### src/rtl/mul_issue_ctrl.sv
`default_nettype none
// ============================================================================
// Module      : mul_issue_ctrl
// Description : Issue controller for an external pipelined multiplier.
//               Buffers requests, issues them under result-FIFO credit,
//               tracks in-flight operations and returns results in order.
// Revision    : 1.0 - initial release
// ============================================================================
module mul_issue_ctrl #(
    parameter int IN_DEPTH  = 4,
    parameter int RES_DEPTH = 4,
    parameter int MUL_LAT   = 3
) (
    input  logic        clk,
    input  logic        rst,
    input  logic        in_valid,
    output logic        in_ready,
    input  logic [31:0] in_a,
    input  logic [31:0] in_b,
    input  logic [1:0]  in_opcode,
    input  logic [1:0]  in_precision,
    input  logic [3:0]  in_tag,
    output logic [31:0] operand_a_reg,
    output logic [31:0] operand_b_reg,
    output logic [1:0]  opcode_reg,
    output logic [1:0]  precision_reg,
    input  logic [31:0] mul_out,
    output logic        res_valid,
    input  logic        res_ready,
    output logic [31:0] res_data,
    output logic [3:0]  res_tag,
    output logic        res_err,
    output logic        busy
);

    localparam int IAW = $clog2(IN_DEPTH);
    localparam int ICW = IAW + 1;
    localparam int RAW = $clog2(RES_DEPTH);
    localparam int RCW = RAW + 1;
    localparam logic [ICW-1:0] IN_FULL  = ICW'(IN_DEPTH);
    localparam logic [RCW-1:0] RES_FULL = RCW'(RES_DEPTH);

    typedef struct packed {
        logic [31:0] a;
        logic [31:0] b;
        logic [1:0]  opcode;
        logic [1:0]  prec;
        logic [3:0]  tag;
    } in_entry_t;

    typedef struct packed {
        logic [31:0] data;
        logic [3:0]  tag;
        logic        err;
    } res_entry_t;

    in_entry_t        in_mem_q [IN_DEPTH];
    logic [IAW-1:0]   in_wr_q, in_rd_q;
    logic [ICW-1:0]   in_cnt_q, in_cnt_d;
    logic             rdy_q;

    res_entry_t       res_mem_q [RES_DEPTH];
    logic [RAW-1:0]   res_wr_q, res_rd_q;
    logic [RCW-1:0]   res_cnt_q, res_cnt_d;

    // Result-FIFO entries plus in-flight operations; credit = RES_DEPTH - occ.
    logic [RCW-1:0]   occ_q, occ_d;

    logic [31:0]      op_a_q, op_b_q;
    logic [1:0]       opcode_q, prec_q;

    logic             pipe_v_q   [MUL_LAT];
    logic [3:0]       pipe_tag_q [MUL_LAT];
    logic             pipe_err_q [MUL_LAT];

    in_entry_t        in_head;
    res_entry_t       res_head;
    logic             in_push, issue, head_illegal, credit_ok;
    logic             res_push, res_pop;

    assign in_head      = in_mem_q[in_rd_q];
    assign res_head     = res_mem_q[res_rd_q];
    assign head_illegal = (in_head.prec == 2'b11);

    // rdy_q keeps in_ready low throughout reset and for the first edge after it.
    assign in_ready  = rdy_q && (in_cnt_q != IN_FULL);
    assign in_push   = in_valid && in_ready;

    // A result popped this cycle frees its slot for the op issued at the same
    // edge; without this, back-to-back issue would stall every RES_DEPTH ops.
    assign credit_ok = (occ_q < RES_FULL) || res_pop;
    assign issue     = (in_cnt_q != '0) && credit_ok;

    assign res_push  = pipe_v_q[MUL_LAT-1];
    assign res_valid = (res_cnt_q != '0);
    assign res_pop   = res_valid && res_ready;
    assign res_data  = res_valid ? res_head.data : 32'h0;
    assign res_tag   = res_valid ? res_head.tag  : 4'h0;
    assign res_err   = res_valid ? res_head.err  : 1'b0;

    assign busy      = (in_cnt_q != '0) || (occ_q != '0);

    assign operand_a_reg = op_a_q;
    assign operand_b_reg = op_b_q;
    assign opcode_reg    = opcode_q;
    assign precision_reg = prec_q;

    // Next-state occupancy counters for both FIFOs and the credit pool.
    always_comb begin
        in_cnt_d  = in_cnt_q;
        res_cnt_d = res_cnt_q;
        occ_d     = occ_q;
        if (in_push && !issue)      in_cnt_d = in_cnt_q + ICW'(1);
        else if (!in_push && issue) in_cnt_d = in_cnt_q - ICW'(1);
        if (res_push && !res_pop)      res_cnt_d = res_cnt_q + RCW'(1);
        else if (!res_push && res_pop) res_cnt_d = res_cnt_q - RCW'(1);
        if (issue && !res_pop)      occ_d = occ_q + RCW'(1);
        else if (!issue && res_pop) occ_d = occ_q - RCW'(1);
    end

    // FIFO storage is data-only; validity is carried by the counters.
    always_ff @(posedge clk) begin
        if (in_push)  in_mem_q[in_wr_q]   <= {in_a, in_b, in_opcode, in_precision, in_tag};
        if (res_push) res_mem_q[res_wr_q] <= {(pipe_err_q[MUL_LAT-1] ? 32'h0 : mul_out),
                                              pipe_tag_q[MUL_LAT-1], pipe_err_q[MUL_LAT-1]};
    end

    // Pointers, counters, operand registers and the in-flight shift register.
    always_ff @(posedge clk or negedge rst) begin
        if (!rst) begin
            rdy_q     <= 1'b0;
            in_wr_q   <= '0;
            in_rd_q   <= '0;
            in_cnt_q  <= '0;
            res_wr_q  <= '0;
            res_rd_q  <= '0;
            res_cnt_q <= '0;
            occ_q     <= '0;
            op_a_q    <= '0;
            op_b_q    <= '0;
            opcode_q  <= '0;
            prec_q    <= '0;
            for (int i = 0; i < MUL_LAT; i++) begin
                pipe_v_q[i]   <= 1'b0;
                pipe_tag_q[i] <= '0;
                pipe_err_q[i] <= 1'b0;
            end
        end else begin
            rdy_q     <= 1'b1;
            in_cnt_q  <= in_cnt_d;
            res_cnt_q <= res_cnt_d;
            occ_q     <= occ_d;
            if (in_push)  in_wr_q  <= in_wr_q + IAW'(1);
            if (issue)    in_rd_q  <= in_rd_q + IAW'(1);
            if (res_push) res_wr_q <= res_wr_q + RAW'(1);
            if (res_pop)  res_rd_q <= res_rd_q + RAW'(1);
            // Illegal precision never reaches the multiplier operands.
            if (issue && !head_illegal) begin
                op_a_q   <= in_head.a;
                op_b_q   <= in_head.b;
                opcode_q <= in_head.opcode;
                prec_q   <= in_head.prec;
            end
            for (int i = MUL_LAT - 1; i > 0; i--) begin
                pipe_v_q[i]   <= pipe_v_q[i-1];
                pipe_tag_q[i] <= pipe_tag_q[i-1];
                pipe_err_q[i] <= pipe_err_q[i-1];
            end
            pipe_v_q[0]   <= issue;
            pipe_tag_q[0] <= in_head.tag;
            pipe_err_q[0] <= head_illegal;
        end
    end

    // Credit accounting must make a push into a full result FIFO impossible.
    a_res_no_overflow: assert property (@(posedge clk) disable iff (!rst)
        !(res_push && (res_cnt_q == RES_FULL)));

endmodule
`default_nettype wire

### config.mk
export PLATFORM = ihp-sg13g2
export DESIGN_NAME = mul_issue_ctrl
export DESIGN_NICKNAME = d
export VERILOG_FILES = /design/src/rtl/mul_issue_ctrl.sv
export SDC_FILE = /design/constraint.sdc
export NUM_CORES = 1
export LEC_CHECK = 0
export BUFFER_PORTS_ARGS = -buffer_cell sg13g2_buf_2
export CORE_MARGIN = 30
export CORE_UTILIZATION = 50
export DETAILED_ROUTE_END_ITERATION = 7
export PLACE_DENSITY = 0.71
export SYNTH_ARGS = -nofsm -noshare
export SYNTH_HDL_FRONTEND = slang
export SYNTH_SLANG_ARGS = --single-unit
### constraint.sdc
create_clock -name clk -period 1.5 [get_ports clk]
set_clock_uncertainty 0.15 [all_clocks]
set_input_delay 0.075 -clock clk [delete_from_list [all_inputs] [get_ports clk]]
set_output_delay 0.075 -clock clk [all_outputs]
set_load 0.005 [all_outputs]
==> results.md, run 1 <==
• **portion of the post-synthesis area used by sequential elements** 61.81%
• **worst hold path class** register to register
• **TritonCTS Sinks** 540
• **leakage power of the design** 2372 nW
• **Antenna diodes** 0
• **most repeated cell in the gate-level netlist after synthesis** dfrbpq_1
• **starting density of the core** 50.31%
• **CTS tree** built
• **biggest area consumer among synthesized cells** dfrbpq_1
• **time the final worst path needs with I/O delays and setup** 1.507 ns
• **routed wirelength normalized by instance count** 30.45 um
• **global-route wire length before repair** 116,100 um
• **main combinational cell family by area after synthesis** multiplexers
• **Total Routing Usage GR** 7.975%
• **max cap viols** 0
• **detailed router's first-iteration violation count** 515
• **sum of internal, switching and leakage power** 61.78 mW
• **proportion of netlist area held by the largest area contributor** 61.81%
• **GRT Residual Overflow** 0
• **crit-path max FO** 7
• **failing checks** fanout limit, setup timing
• **last weighted congestion value of the routability-driven placer** 0.5535
• **setup repair after global routing missed its margin** true
• **element type at the critical path end** register
• **largest registers** in_mem_q: 288 flops, res_mem_q: 148 flops
• **worst relative slew slack** 86.00%
• **count of state elements after synthesis** 540
• **transition time at the pin with the least slew margin** 0.3510 ns
• **Final Max Tran Viols** 0
• **Die ar.** 124,300 um2
• **routed wire length** 77,220 um
• **number of max-fanout violations in the final report** 1
• **Filler cells** 3,692
• **Largest stage delay, worst path** 0.24 ns
• **remaining routing DRC violations** 0
• **multiplexer area fraction after synthesis** 25.68%
• **mean instance size in the synthesized netlist** 27.18 um2
• **number of placed instances, taps included** 2,309
• **buffer and inverter count on the worst path** 3
• **result of the run** finished with violations
• **ports placed on the boundary** 216
• **Setup CP Type** register to register
• **top cells by area in the synthesized netlist** dfrbpq_1 (62%), mux2_1 (16%), mux4_1 (9.7%)
• **worst path arrival time** 1.56 ns
• **Final Hold Violating Endpoints** 0
• **fraction of the core area covered by cells at the end of the flow** 64.78%
• **final non-filler cell total** 2,536
• **pin count of the biggest net entering global routing** 17
• **router iterations before antenna repair** 4
• **number of global-route vias before repair** 15,940
• **unique cell type count in the Yosys netlist** 33
• **# setup viols final** 1
• **tap cells** 0
• **number of standard cells after synthesis** 1,575
• **level count of the clock H-tree** 4
• **maximum clock frequency** 663.7 MHz
• **count of antenna-violating nets left after detailed routing** 0
• **Place WS** -0.1324 ns
• **xor and xnor area share after synthesis** 0.4070%
• **final critical-path share of the clock period** 100.4%
• **placement row count** 77
• **worst voltage drop across the vdd grid** 0.02687 V
• **clock transition time at the flip-flop clock pins of the worst setup and hold paths** 0.02 ns
• **later-pin clock latency in the skew report** 0.33 ns
• **detailed placement HPWL** 57,350 um
• **slowest cell on the critical path** mux4_1
• **Cell Chain, Critical Path** mux4_1, and2_1, nor3_2, buf_2, buf_16, buf_8, mux2_1
• **most used flip-flop cell after synthesis** dfrbpq_1
• **layout net count** 2,633
• **nature of the critical path startpoint** register
• **buffers from clock root to sink, at most** 3
• **cell chosen for the clock root** buf_16
• **power per unit of standard cell area** 1121 nW/um2
• **Reg with most FFs** in_mem_q
• **die span in y** 352.6 um
• **proportion of layout cells with a drive suffix above 1** 17.31%
• **final hold slack** 0.04161 ns
• **Worst Setup Slack, final** -0.006709 ns
• **family with the most delay on the worst path** multiplexers
• **Port Buf Inserts** 215
• **dpl cell area** 48,280 um2
• **required time of the worst setup path** 1.55 ns
• **antenna violations before repair** 0
• **Largest register FFs** 288
• **Via Count** 14,280
• **Via density** 5.630
• **basic-gate share of the synthesized area counting and, or, nand and nor cells** 4.621%
• **area of all placed cells without fillers** 55,120 um2
• **Horiz. Die Dim** 352.6 um
• **complex-gate fraction of the synthesized area** 3.387%
• **core area** 85,080 um2
• **synthesis-to-layout area growth** 28.78%
• **area of the mapped netlist** 42,800 um2
• **most frequent cells after synthesis** dfrbpq_1 (540), mux2_1 (377), nand2_1 (133)
• **warning count from the yosys run** 1
• **CTS buffer count** 85
• **Post-Route Setup TNS** -0.006709 ns
-- cell type report --
cell class | count | area [um2] | share of cell area [%]
Inverter | 11 | 67.13 | 0.1218
Multi-Input combinational cell | 895 | 14620 | 26.52
Clock buffer | 97 | 4400 | 7.982
Tie cell | 437 | 3172 | 5.754
Clock inverter | 1 | 10.89 | 0.01975
Sequential cell | 540 | 26460 | 48.01
Timing Repair Buffer | 555 | 6387 | 11.59
-- per-layer routing --
| metal | GRT usage [%] | wire (um) | vias to the layer above |
|---|---|---|---|
| Metal1 | - | - | 7683 |
| Metal2 | 17.81 | 38910 | 6513 |
| Metal3 | 14.37 | 37970 | 82 |
| Metal4 | 0.003430 | 337 | 0 |
| Metal5 | 0 | 0 | - |
-- kinds of logic after synthesis --
group,after synthesis
other,1
DFF,540
xor gates and xnor gates,12
and+or+nand+nor,242
muxes,486
AOI/OAI and AO/OA,155
buffers and inverters,139
-- worst register-to-register path, stage by stage (launching register included) --
cell and delay, ns:
dfrbpq_2 0.22, mux4_1 0.24, and2_1 0.10, nor3_2 0.18, buf_2 0.15, buf_16 0.09, buf_8 0.08, mux2_1 0.17
-- cell usage in the layout (no fill, tap or decap), types with 4 or more instances in the layout --
cell type and instances:
dfrbpq_1 535, tiehi 437, mux2_1 377, buf_2 267, nand2_1 133, o21ai_1 132, buf_1 119, mux4_1 109
dlygate4sd3_1 108, buf_16 104, and2_1 41, nand2b_1 35, buf_4 28, buf_8 26, a21oi_1 12, inv_1 9
xnor2_1 9, nor2_1 6, nor3_1 5, nand3_1 5, nor2b_1 5, dfrbpq_2 5, a22oi_1 4, a221oi_1 4
-- path summary, 6_finish.rpt --
check,from,end,slack [ns],cells after the start
max in group asynchronous,rst,operand_a_reg[5],0.46,4
worst max register to register,in_rd_q[0],operand_b_reg[29],-0.007,7
worst min register to register,pipe_err_q[1],pipe_err_q[0],0.04,0
min in group asynchronous,rst,pipe_tag_q[3],0.22,2
worst min-delay path,pipe_err_q[1],pipe_err_q[0],0.04,0
worst max-delay path,in_rd_q[0],operand_b_reg[29],-0.007,7
-- power breakdown --
part / internal (mW) / switching [mW] / total (mW)
Clock: 9.38 / 4.36 / 13.7
Sequential: 29.3 / 2.65 / 32.0
Combinational: 10.2 / 5.85 / 16.0
-- repair_timing --
| action | in CTS | in global routing |
|---|---|---|
| setup buffers | 6 | 16 |
| gates resized for setup | 24 | 52 |
| hold endpoints to repair | 431 | 0 |
| pin swaps | 1 | 13 |
| endpoints found under the setup margin | 110 | 297 |
| hold buffers | 108 | 0 |
No activity file was read; power rests on OpenSTA's default activity.
==> run 2, diff against run 1 <==
--- a/config.mk
+++ b/config.mk
@@ -7,9 +7,10 @@
 export LEC_CHECK = 0
 export BUFFER_PORTS_ARGS = -buffer_cell sg13g2_buf_2
 export CORE_MARGIN = 30
-export CORE_UTILIZATION = 50
+export CORE_UTILIZATION = 45
+export CTS_BUF_LIST = sg13g2_buf_2 sg13g2_buf_4 sg13g2_buf_8
 export DETAILED_ROUTE_END_ITERATION = 7
-export PLACE_DENSITY = 0.71
+export PLACE_DENSITY = 0.65
 export SYNTH_ARGS = -nofsm -noshare
 export SYNTH_HDL_FRONTEND = slang
 export SYNTH_SLANG_ARGS = --single-unit
==> run 2 against run 1 <==
The flow finishes with violations (fanout limit). Power is 8.2% lower. Hold slack better by 0.0018 ns. Fmax is 2.9% higher. Via count hardly changed. Final area is 3.1% lower. Sequential cell count stayed put. Wire length is 0.37% higher. Sequential share of layout area is 1.6 points higher. Clock power is 38% lower. Critical path type unchanged. Largest cell class unchanged. Highest routed layer unchanged.
==> results.md, run 2 (synthesis gave the netlist of run 1 again) <==
• **result of the run** finished with violations
• **most crowded layer after global routing** Metal2
• **number of cells on the worst hold path** 0, unchanged
• **worst path arrival time** 1.57 ns, about the same
• **worst relative slew slack** 87.07%, +1.1 points
• **Reg with most FFs** in_mem_q
• **Metal2 GRT Util** 17.22%, -0.59 points
• **# setup viols final** 0, -1
• **startpoint of the worst-slack reg-to-reg timing path** in_cnt_q[2]
• **internal power** 44.56 mW, -8.9%
• **pin count of the biggest net entering global routing** 17, unchanged
• **Worst Hold End** pipe_tag_q[4]
• **Metal4 capacity usage during global routing** 0.02454%, +0.021 points
• **worst voltage drop across the vdd grid** 0.02130 V, -21%
• **number of placed instances, taps included** 2,308, -0.043%
• **switching power share of the total** 21.45%, +0.62 points
• **share of power burned in the clock network** 14.9%, -7.4 points
• **most common library cell in the layout ignoring fill and taps** dfrbpq_1
• **CTS buffer count** 85, unchanged
• **fraction of the core area covered by cells at the end of the flow** 56.58%, -8.2 points
• **launch point of the worst hold path** pipe_tag_q[8]
• **part of the total power dissipated in combinational logic** 29.0%, +3.0 points
• **number of max-fanout violations in the final report** 1, unchanged
• **element type at the critical path end** register
• **number of global-route vias before repair** 15,930, -0.025%
• **detailed router's first-iteration violation count** 425, -17%
• **later-pin clock latency in the skew report** 0.38 ns, +0.05 ns
• **sw power** 12.17 mW, -5.4%
• **Via density** 5.614, -0.29%
• **max cap viols** 0, unchanged
• **antenna violations before repair** 0, unchanged
• **failing checks** fanout limit
• **proportion of layout cells with a drive suffix above 1** 18.77%, +1.5 points
• **buffers from clock root to sink, at most** 3, unchanged
• **sum of internal, switching and leakage power** 56.73 mW, -8.2%
• **Antenna diodes** 0, unchanged
• **placement row count** 81, +5.2%
• **synthesis-to-layout area growth** 24.73%
• **die span in y** 368.4 um, +4.5%
• **worst hold path class** register to register
• **level count of the clock H-tree** 4, unchanged
• **routed wire length** 77,500 um, +0.37%
• **final non-filler cell total** 2,541, +0.20%
• **end of the worst register-to-register path** in_mem_q[0][65]
• **starting density of the core** 45.36%, -4.9 points
• **Largest register FFs** 288, unchanged
• **global-route track usage on Metal3** 12.58%, -1.8 points
• **portion of total power attributed to sequential cells** 56.1%, +4.3 points
• **required time of the worst setup path** 1.61 ns, +0.06 ns
• **Worst Setup Slack, final** 0.03614 ns, +0.04285 ns
• **ports placed on the boundary** 216, unchanged
• **detailed placement HPWL** 58,620 um, +2.2%
• **Total Routing Usage GR** 7.351%, -0.62 points
• **last weighted congestion value of the routability-driven placer** 0.5279, -4.6%
• **most frequent cells in the layout** dfrbpq_1 (532), tiehi (437), mux2_1 (377), buf_2 (269)
• **Post-Route Setup TNS** 0 ns, +0.006709 ns
• **Via Count** 14,270, -0.091%
• **Filler cells** 4,637, +26%
• **Die ar.** 135,700 um2, +9.2%
• **TritonCTS Sinks** 540, unchanged
• **Place WS** -0.1311 ns, +0.001316 ns
• **transition time at the pin with the least slew margin** 0.3243 ns, -0.02675 ns
• **slack of the worst reg-to-reg path** 0.04 ns, +0.04 ns
• **layout net count** 2,637, +0.15%
• **largest registers** in_mem_q: 288 flops, res_mem_q: 148 flops
• **leakage power of the design** 2987 nW, +26%
• **clock transition time at the flip-flop clock pins of the worst setup and hold paths** 0.03 ns, about the same
• **nature of the critical path startpoint** register
• **global-route wire length before repair** 116,800 um, +0.63%
• **Horiz. Die Dim** 368.4 um, +4.5%
• **maximum clock frequency** 683.1 MHz, +2.9%
• **final critical-path share of the clock period** 97.59%, -2.9 points
• **Setup CP Type** register to register
• **Worst Reg-to-Reg Cells** 7, unchanged
• **Port Buf Inserts** 215, unchanged
• **router iterations before antenna repair** 6, +2
• **CTS tree** built
• **Final Hold Violating Endpoints** 0, unchanged
• **core area** 94,350 um2, +11%
• **cell chosen for the clock root** buf_8
• **count of antenna-violating nets left after detailed routing** 0, unchanged
• **crit-path max FO** 7, unchanged
• **GRT Residual Overflow** 0, unchanged
• **routed wirelength normalized by instance count** 30.50 um, +0.18%
• **remaining routing DRC violations** 0, unchanged
• **time the final worst path needs with I/O delays and setup** 1.464 ns, -0.04285 ns
• **power per unit of standard cell area** 1063 nW/um2, -5.2%
• **Final Max Tran Viols** 0, unchanged
• **setup repair after global routing missed its margin** true
• **tap cells** 0, unchanged
==> run 2: repair_timing <==
action | CTS | global route
hold endpoints to repair | 449 | 0
hold buffers | 107 | 0
setup endpoints to repair | 282 | 256
gates resized for setup | 40 | 42
pin swaps | 8 | 23
setup buffers | 13 | 14
==> run 2: worst max-delay path by stage <==
stage	start	endpoint	slack, ns	depth (start not counted)
finish	in_cnt_q[2]	in_mem_q[0][65]	0.04	7
global route	res_rd_q[0]	res_data[27]	-0.07	5
CTS	res_rd_q[0]	res_data[27]	-0.01	5
detailed placement	rdy_q	in_mem_q[3][30]	-0.13	6
global placement	rdy_q	in_mem_q[3][30]	-0.10	6
floorplan	in_rd_q[0]	operand_a_reg[0]	0.14	8
==> run 2: layout make-up <==
class | count | area, um2 | area share (%)
inverters | 11 | 65.32 | 0.1224
tie cells | 437 | 3172 | 5.941
flip-flops and latches | 540 | 26470 | 49.58
multi-input cells | 895 | 14630 | 27.41
clock inverters | 1 | 5.443 | 0.01020
clock buffers | 98 | 2312 | 4.330
repair buffers | 559 | 6731 | 12.61
==> run 2: through the flow <==
stage | instance area, um2 | hold slack [ns]
finish | 53390 | 0.04338
detailed placement | 48530 | 0.03532
floorplan | 45970 | 0.02201
CTS | 53000 | 0.04491
global placement | 48530 | 0.03421
global route | 53390 | 0.04797
==> run 2: critical path, stage by stage (launching register included) <==
cell and delay, ns:
dfrbpq_2 0.21, buf_1 0.11, a21o_1 0.15, nor3_2 0.15, buf_2 0.14, buf_1 0.08
buf_2 0.15, mux2_1 0.19
==> run 2: power by group through the flow <==
stage          logic [mW]  clock network (mW)  registers, mW
6_report             16.4                8.46           31.8
5_1_grt              17.9                9.12           32.4
4_1_cts              16.3                8.61           31.9
3_5_place_dp         15.7                   0           32.1
3_3_place_gp         15.3                   0           31.9
2_1_floorplan        11.7                   0           30.9
==> run 2: metal layers <==
| layer | vias to the layer above | wire, um |
|---|---|---|
| Metal1 | 7713 | - |
| Metal5 | - | 0 |
| Metal4 | 0 | 490 |
| Metal3 | 80 | 35850 |
| Metal2 | 6472 | 41170 |
==> run 3, diff against run 2 <==
--- a/config.mk
+++ b/config.mk
@@ -11,6 +11,7 @@
 export CTS_BUF_LIST = sg13g2_buf_2 sg13g2_buf_4 sg13g2_buf_8
 export DETAILED_ROUTE_END_ITERATION = 7
 export PLACE_DENSITY = 0.65
+export RECOVER_POWER = 50
 export SYNTH_ARGS = -nofsm -noshare
 export SYNTH_HDL_FRONTEND = slang
 export SYNTH_SLANG_ARGS = --single-unit
==> run 3 against run 2 <==
The flow still finishes with violations (fanout limit). Core utilization decreased by 0.26 points. First-iteration DRC count increased by 1.9%. Register-to-register slack got worse by 0.03 ns. Wire length about the same. Combinational power about the same. Fmax decreased by 1.8%. Sequential power about the same. Largest cell class unchanged. Largest power group unchanged. Highest routed layer is now Metal5.
==> results.md, run 3 (synthesis gave the netlist of run 1 again) <==
• **sw power** 12.14 mW, -0.25%
• **Port Buf Inserts** 215, unchanged
• **fraction of the core area covered by cells at the end of the flow** 56.32%, -0.26 points
• **part of the total power dissipated in combinational logic** 28.7%, -0.3 points
• **TritonCTS Sinks** 540, unchanged
• **CTS buffer count** 85, unchanged
• **power per unit of standard cell area** 1063 nW/um2, about the same
• **GRT Residual Overflow** 0, unchanged
• **Via density** 5.608, -0.11%
• **worst voltage drop across the vdd grid** 0.01778 V, -17%
• **# setup viols final** 0, unchanged
• **Via Count** 14,250, -0.11%
• **switching power share of the total** 21.49%, +0.040 points
• **proportion of layout cells with a drive suffix above 1** 14.99%, -3.8 points
• **max cap viols** 0, unchanged
• **time the final worst path needs with I/O delays and setup** 1.491 ns, +0.02718 ns
• **internal power** 44.34 mW, -0.49%
• **Filler cells** 4,673, +0.78%
• **level count of the clock H-tree** 4, unchanged
• **ports placed on the boundary** 216, unchanged
• **cell chosen for the clock root** buf_8
• **area of the multi-input gates** 14,620 um2, about the same
• **antenna violations before repair** 0, unchanged
• **final critical-path share of the clock period** 99.40%, +1.8 points
• **result of the run** finished with violations
• **worst path arrival time** 1.60 ns, +0.03 ns
• **share of power burned in the clock network** 15.0%, about the same
• **required time of the worst setup path** 1.60 ns, about the same
• **last weighted congestion value of the routability-driven placer** 0.5279, unchanged
• **Largest register FFs** 288, unchanged
• **failing checks** fanout limit
• **area of all placed cells without fillers** 53,140 um2, -0.45%
• **Die ar.** 135,700 um2, unchanged
• **die span in y** 368.4 um, unchanged
• **router iterations before antenna repair** 6, unchanged
• **worst hold path class** register to register
• **footprint of the flip-flops and latches** 26,460 um2, about the same
• **routed wire length** 77,550 um, about the same
• **count of antenna-violating nets left after detailed routing** 0, unchanged
• **layout net count** 2,637, unchanged
• **CTS tree** built
• **Antenna diodes** 0, unchanged
• **number of max-fanout violations in the final report** 1, unchanged
• **most frequent cells in the layout** dfrbpq_1 (535), tiehi (437), mux2_1 (377), buf_2 (186), buf_1 (183)
• **detailed placement HPWL** 58,620 um, unchanged
• **Horiz. Die Dim** 368.4 um, unchanged
• **pin count of the biggest net entering global routing** 17, unchanged
• **nature of the critical path startpoint** register
• **tap cells** 0, unchanged
• **worst relative slew slack** 87.33%, +0.26 points
• **global-route wire length before repair** 116,800 um, unchanged
• **transition time at the pin with the least slew margin** 0.3178 ns, -0.006518 ns
• **number of global-route vias before repair** 15,930, unchanged
• **detailed router's first-iteration violation count** 433, +1.9%
• **Total Routing Usage GR** 7.351%, unchanged
• **remaining routing DRC violations** 0, unchanged
• **leakage power of the design** 2991 nW, +0.16%
• **buffers from clock root to sink, at most** 3, unchanged
• **Final Hold Violating Endpoints** 0, unchanged
• **core area** 94,350 um2, unchanged
• **later-pin clock latency in the skew report** 0.38 ns, about the same
• **routed wirelength normalized by instance count** 30.52 um, about the same
• **most common library cell in the layout ignoring fill and taps** dfrbpq_1
• **crit-path max FO** 7, unchanged
• **Reg with most FFs** in_mem_q
• **Setup CP Type** register to register
• **placement row count** 81, unchanged
• **clock transition time at the flip-flop clock pins of the worst setup and hold paths** 0.03 ns, about the same
• **synthesis-to-layout area growth** 24.16%
• **dpl cell area** 48,530 um2, unchanged
• **largest registers** in_mem_q: 288 flops, res_mem_q: 148 flops
• **starting density of the core** 45.36%, unchanged
• **Final Max Tran Viols** 0, unchanged
• **setup repair after global routing missed its margin** true
• **portion of total power attributed to sequential cells** 56.3%, +0.2 points
• **element type at the critical path end** register
• **maximum clock frequency** 670.7 MHz, -1.8%
run 3: path summary, 6_finish.rpt:
check | to | start | slack (ns) | depth (start not counted)
min | pipe_tag_q[4] | pipe_tag_q[8] | 0.04 | 0
max in group asynchronous | pipe_tag_q[0] | rst | 0.29 | 5
min reg2reg | pipe_tag_q[4] | pipe_tag_q[8] | 0.04 | 0
min in group asynchronous | operand_a_reg[6] | rst | 0.47 | 3
max reg2reg | in_mem_q[0][66] | in_cnt_q[2] | 0.009 | 7
max | in_mem_q[0][66] | in_cnt_q[2] | 0.009 | 7
run 3: metrics by stage:
stage	power (mW)	TNS (ns)	instances	hold WS, ns	worst slack (ns)
CTS	56.85	-0.01390	2527	0.04491	-0.01178
finish	56.48	0	2541	0.04249	0.008953
detailed placement	47.71	-12.81	2308	0.03532	-0.1311
floorplan	42.66	0	2011	0.02201	0.1366
global placement	47.22	-8.908	2308	0.03421	-0.1030
global route	59.14	-7.378	2541	0.04797	-0.07843
run 3: area by class of cell:
type                            instances  area share (%)
Clock inverter                          1         0.01024
Timing Repair Buffer                  559           12.24
Clock buffer                           98           4.350
Sequential cell                       540           49.80
Inverter                               11          0.1229
Tie cell                              437           5.968
Multi-Input combinational cell        895           27.51
run 3: worst max-delay path, cell delays in order (launching register included):
cell and delay [ns]:
dfrbpq_1 0.22, buf_1 0.13, a21o_1 0.15, nor3_2 0.15, buf_2 0.14, buf_1 0.08, buf_2 0.15, mux2_1 0.19
run 3: timing repair:
action,in CTS,in global routing
endpoints found under the setup margin,282,256
gates cloned,0,0
pin swaps,8,23
setup buffers,13,14
endpoints found under the hold margin,449,0
resized for setup,40,42
hold buffers,107,0
run 3: routing by layer:
layer / wire length [um] / vias up / GRT usage (%) / part of all wire [%]
Metal4: 489 / 4 / 0.02454 / 0.63
Metal5: 110 / - / 0 / 0.14
Metal2: 41230 / 6455 / 17.22 / 53
Metal3: 35720 / 73 / 12.58 / 46
Metal1: - / 7718 / - / -
run 3: power by group through the flow:
stage	sequential [mW]	combinational, mW	clock, mW
global placement	31.9	15.3	0
global route	32.4	17.6	9.12
floorplan	30.9	11.7	0
CTS	31.9	16.3	8.61
finish	31.8	16.2	8.45
detailed placement	32.1	15.7	0
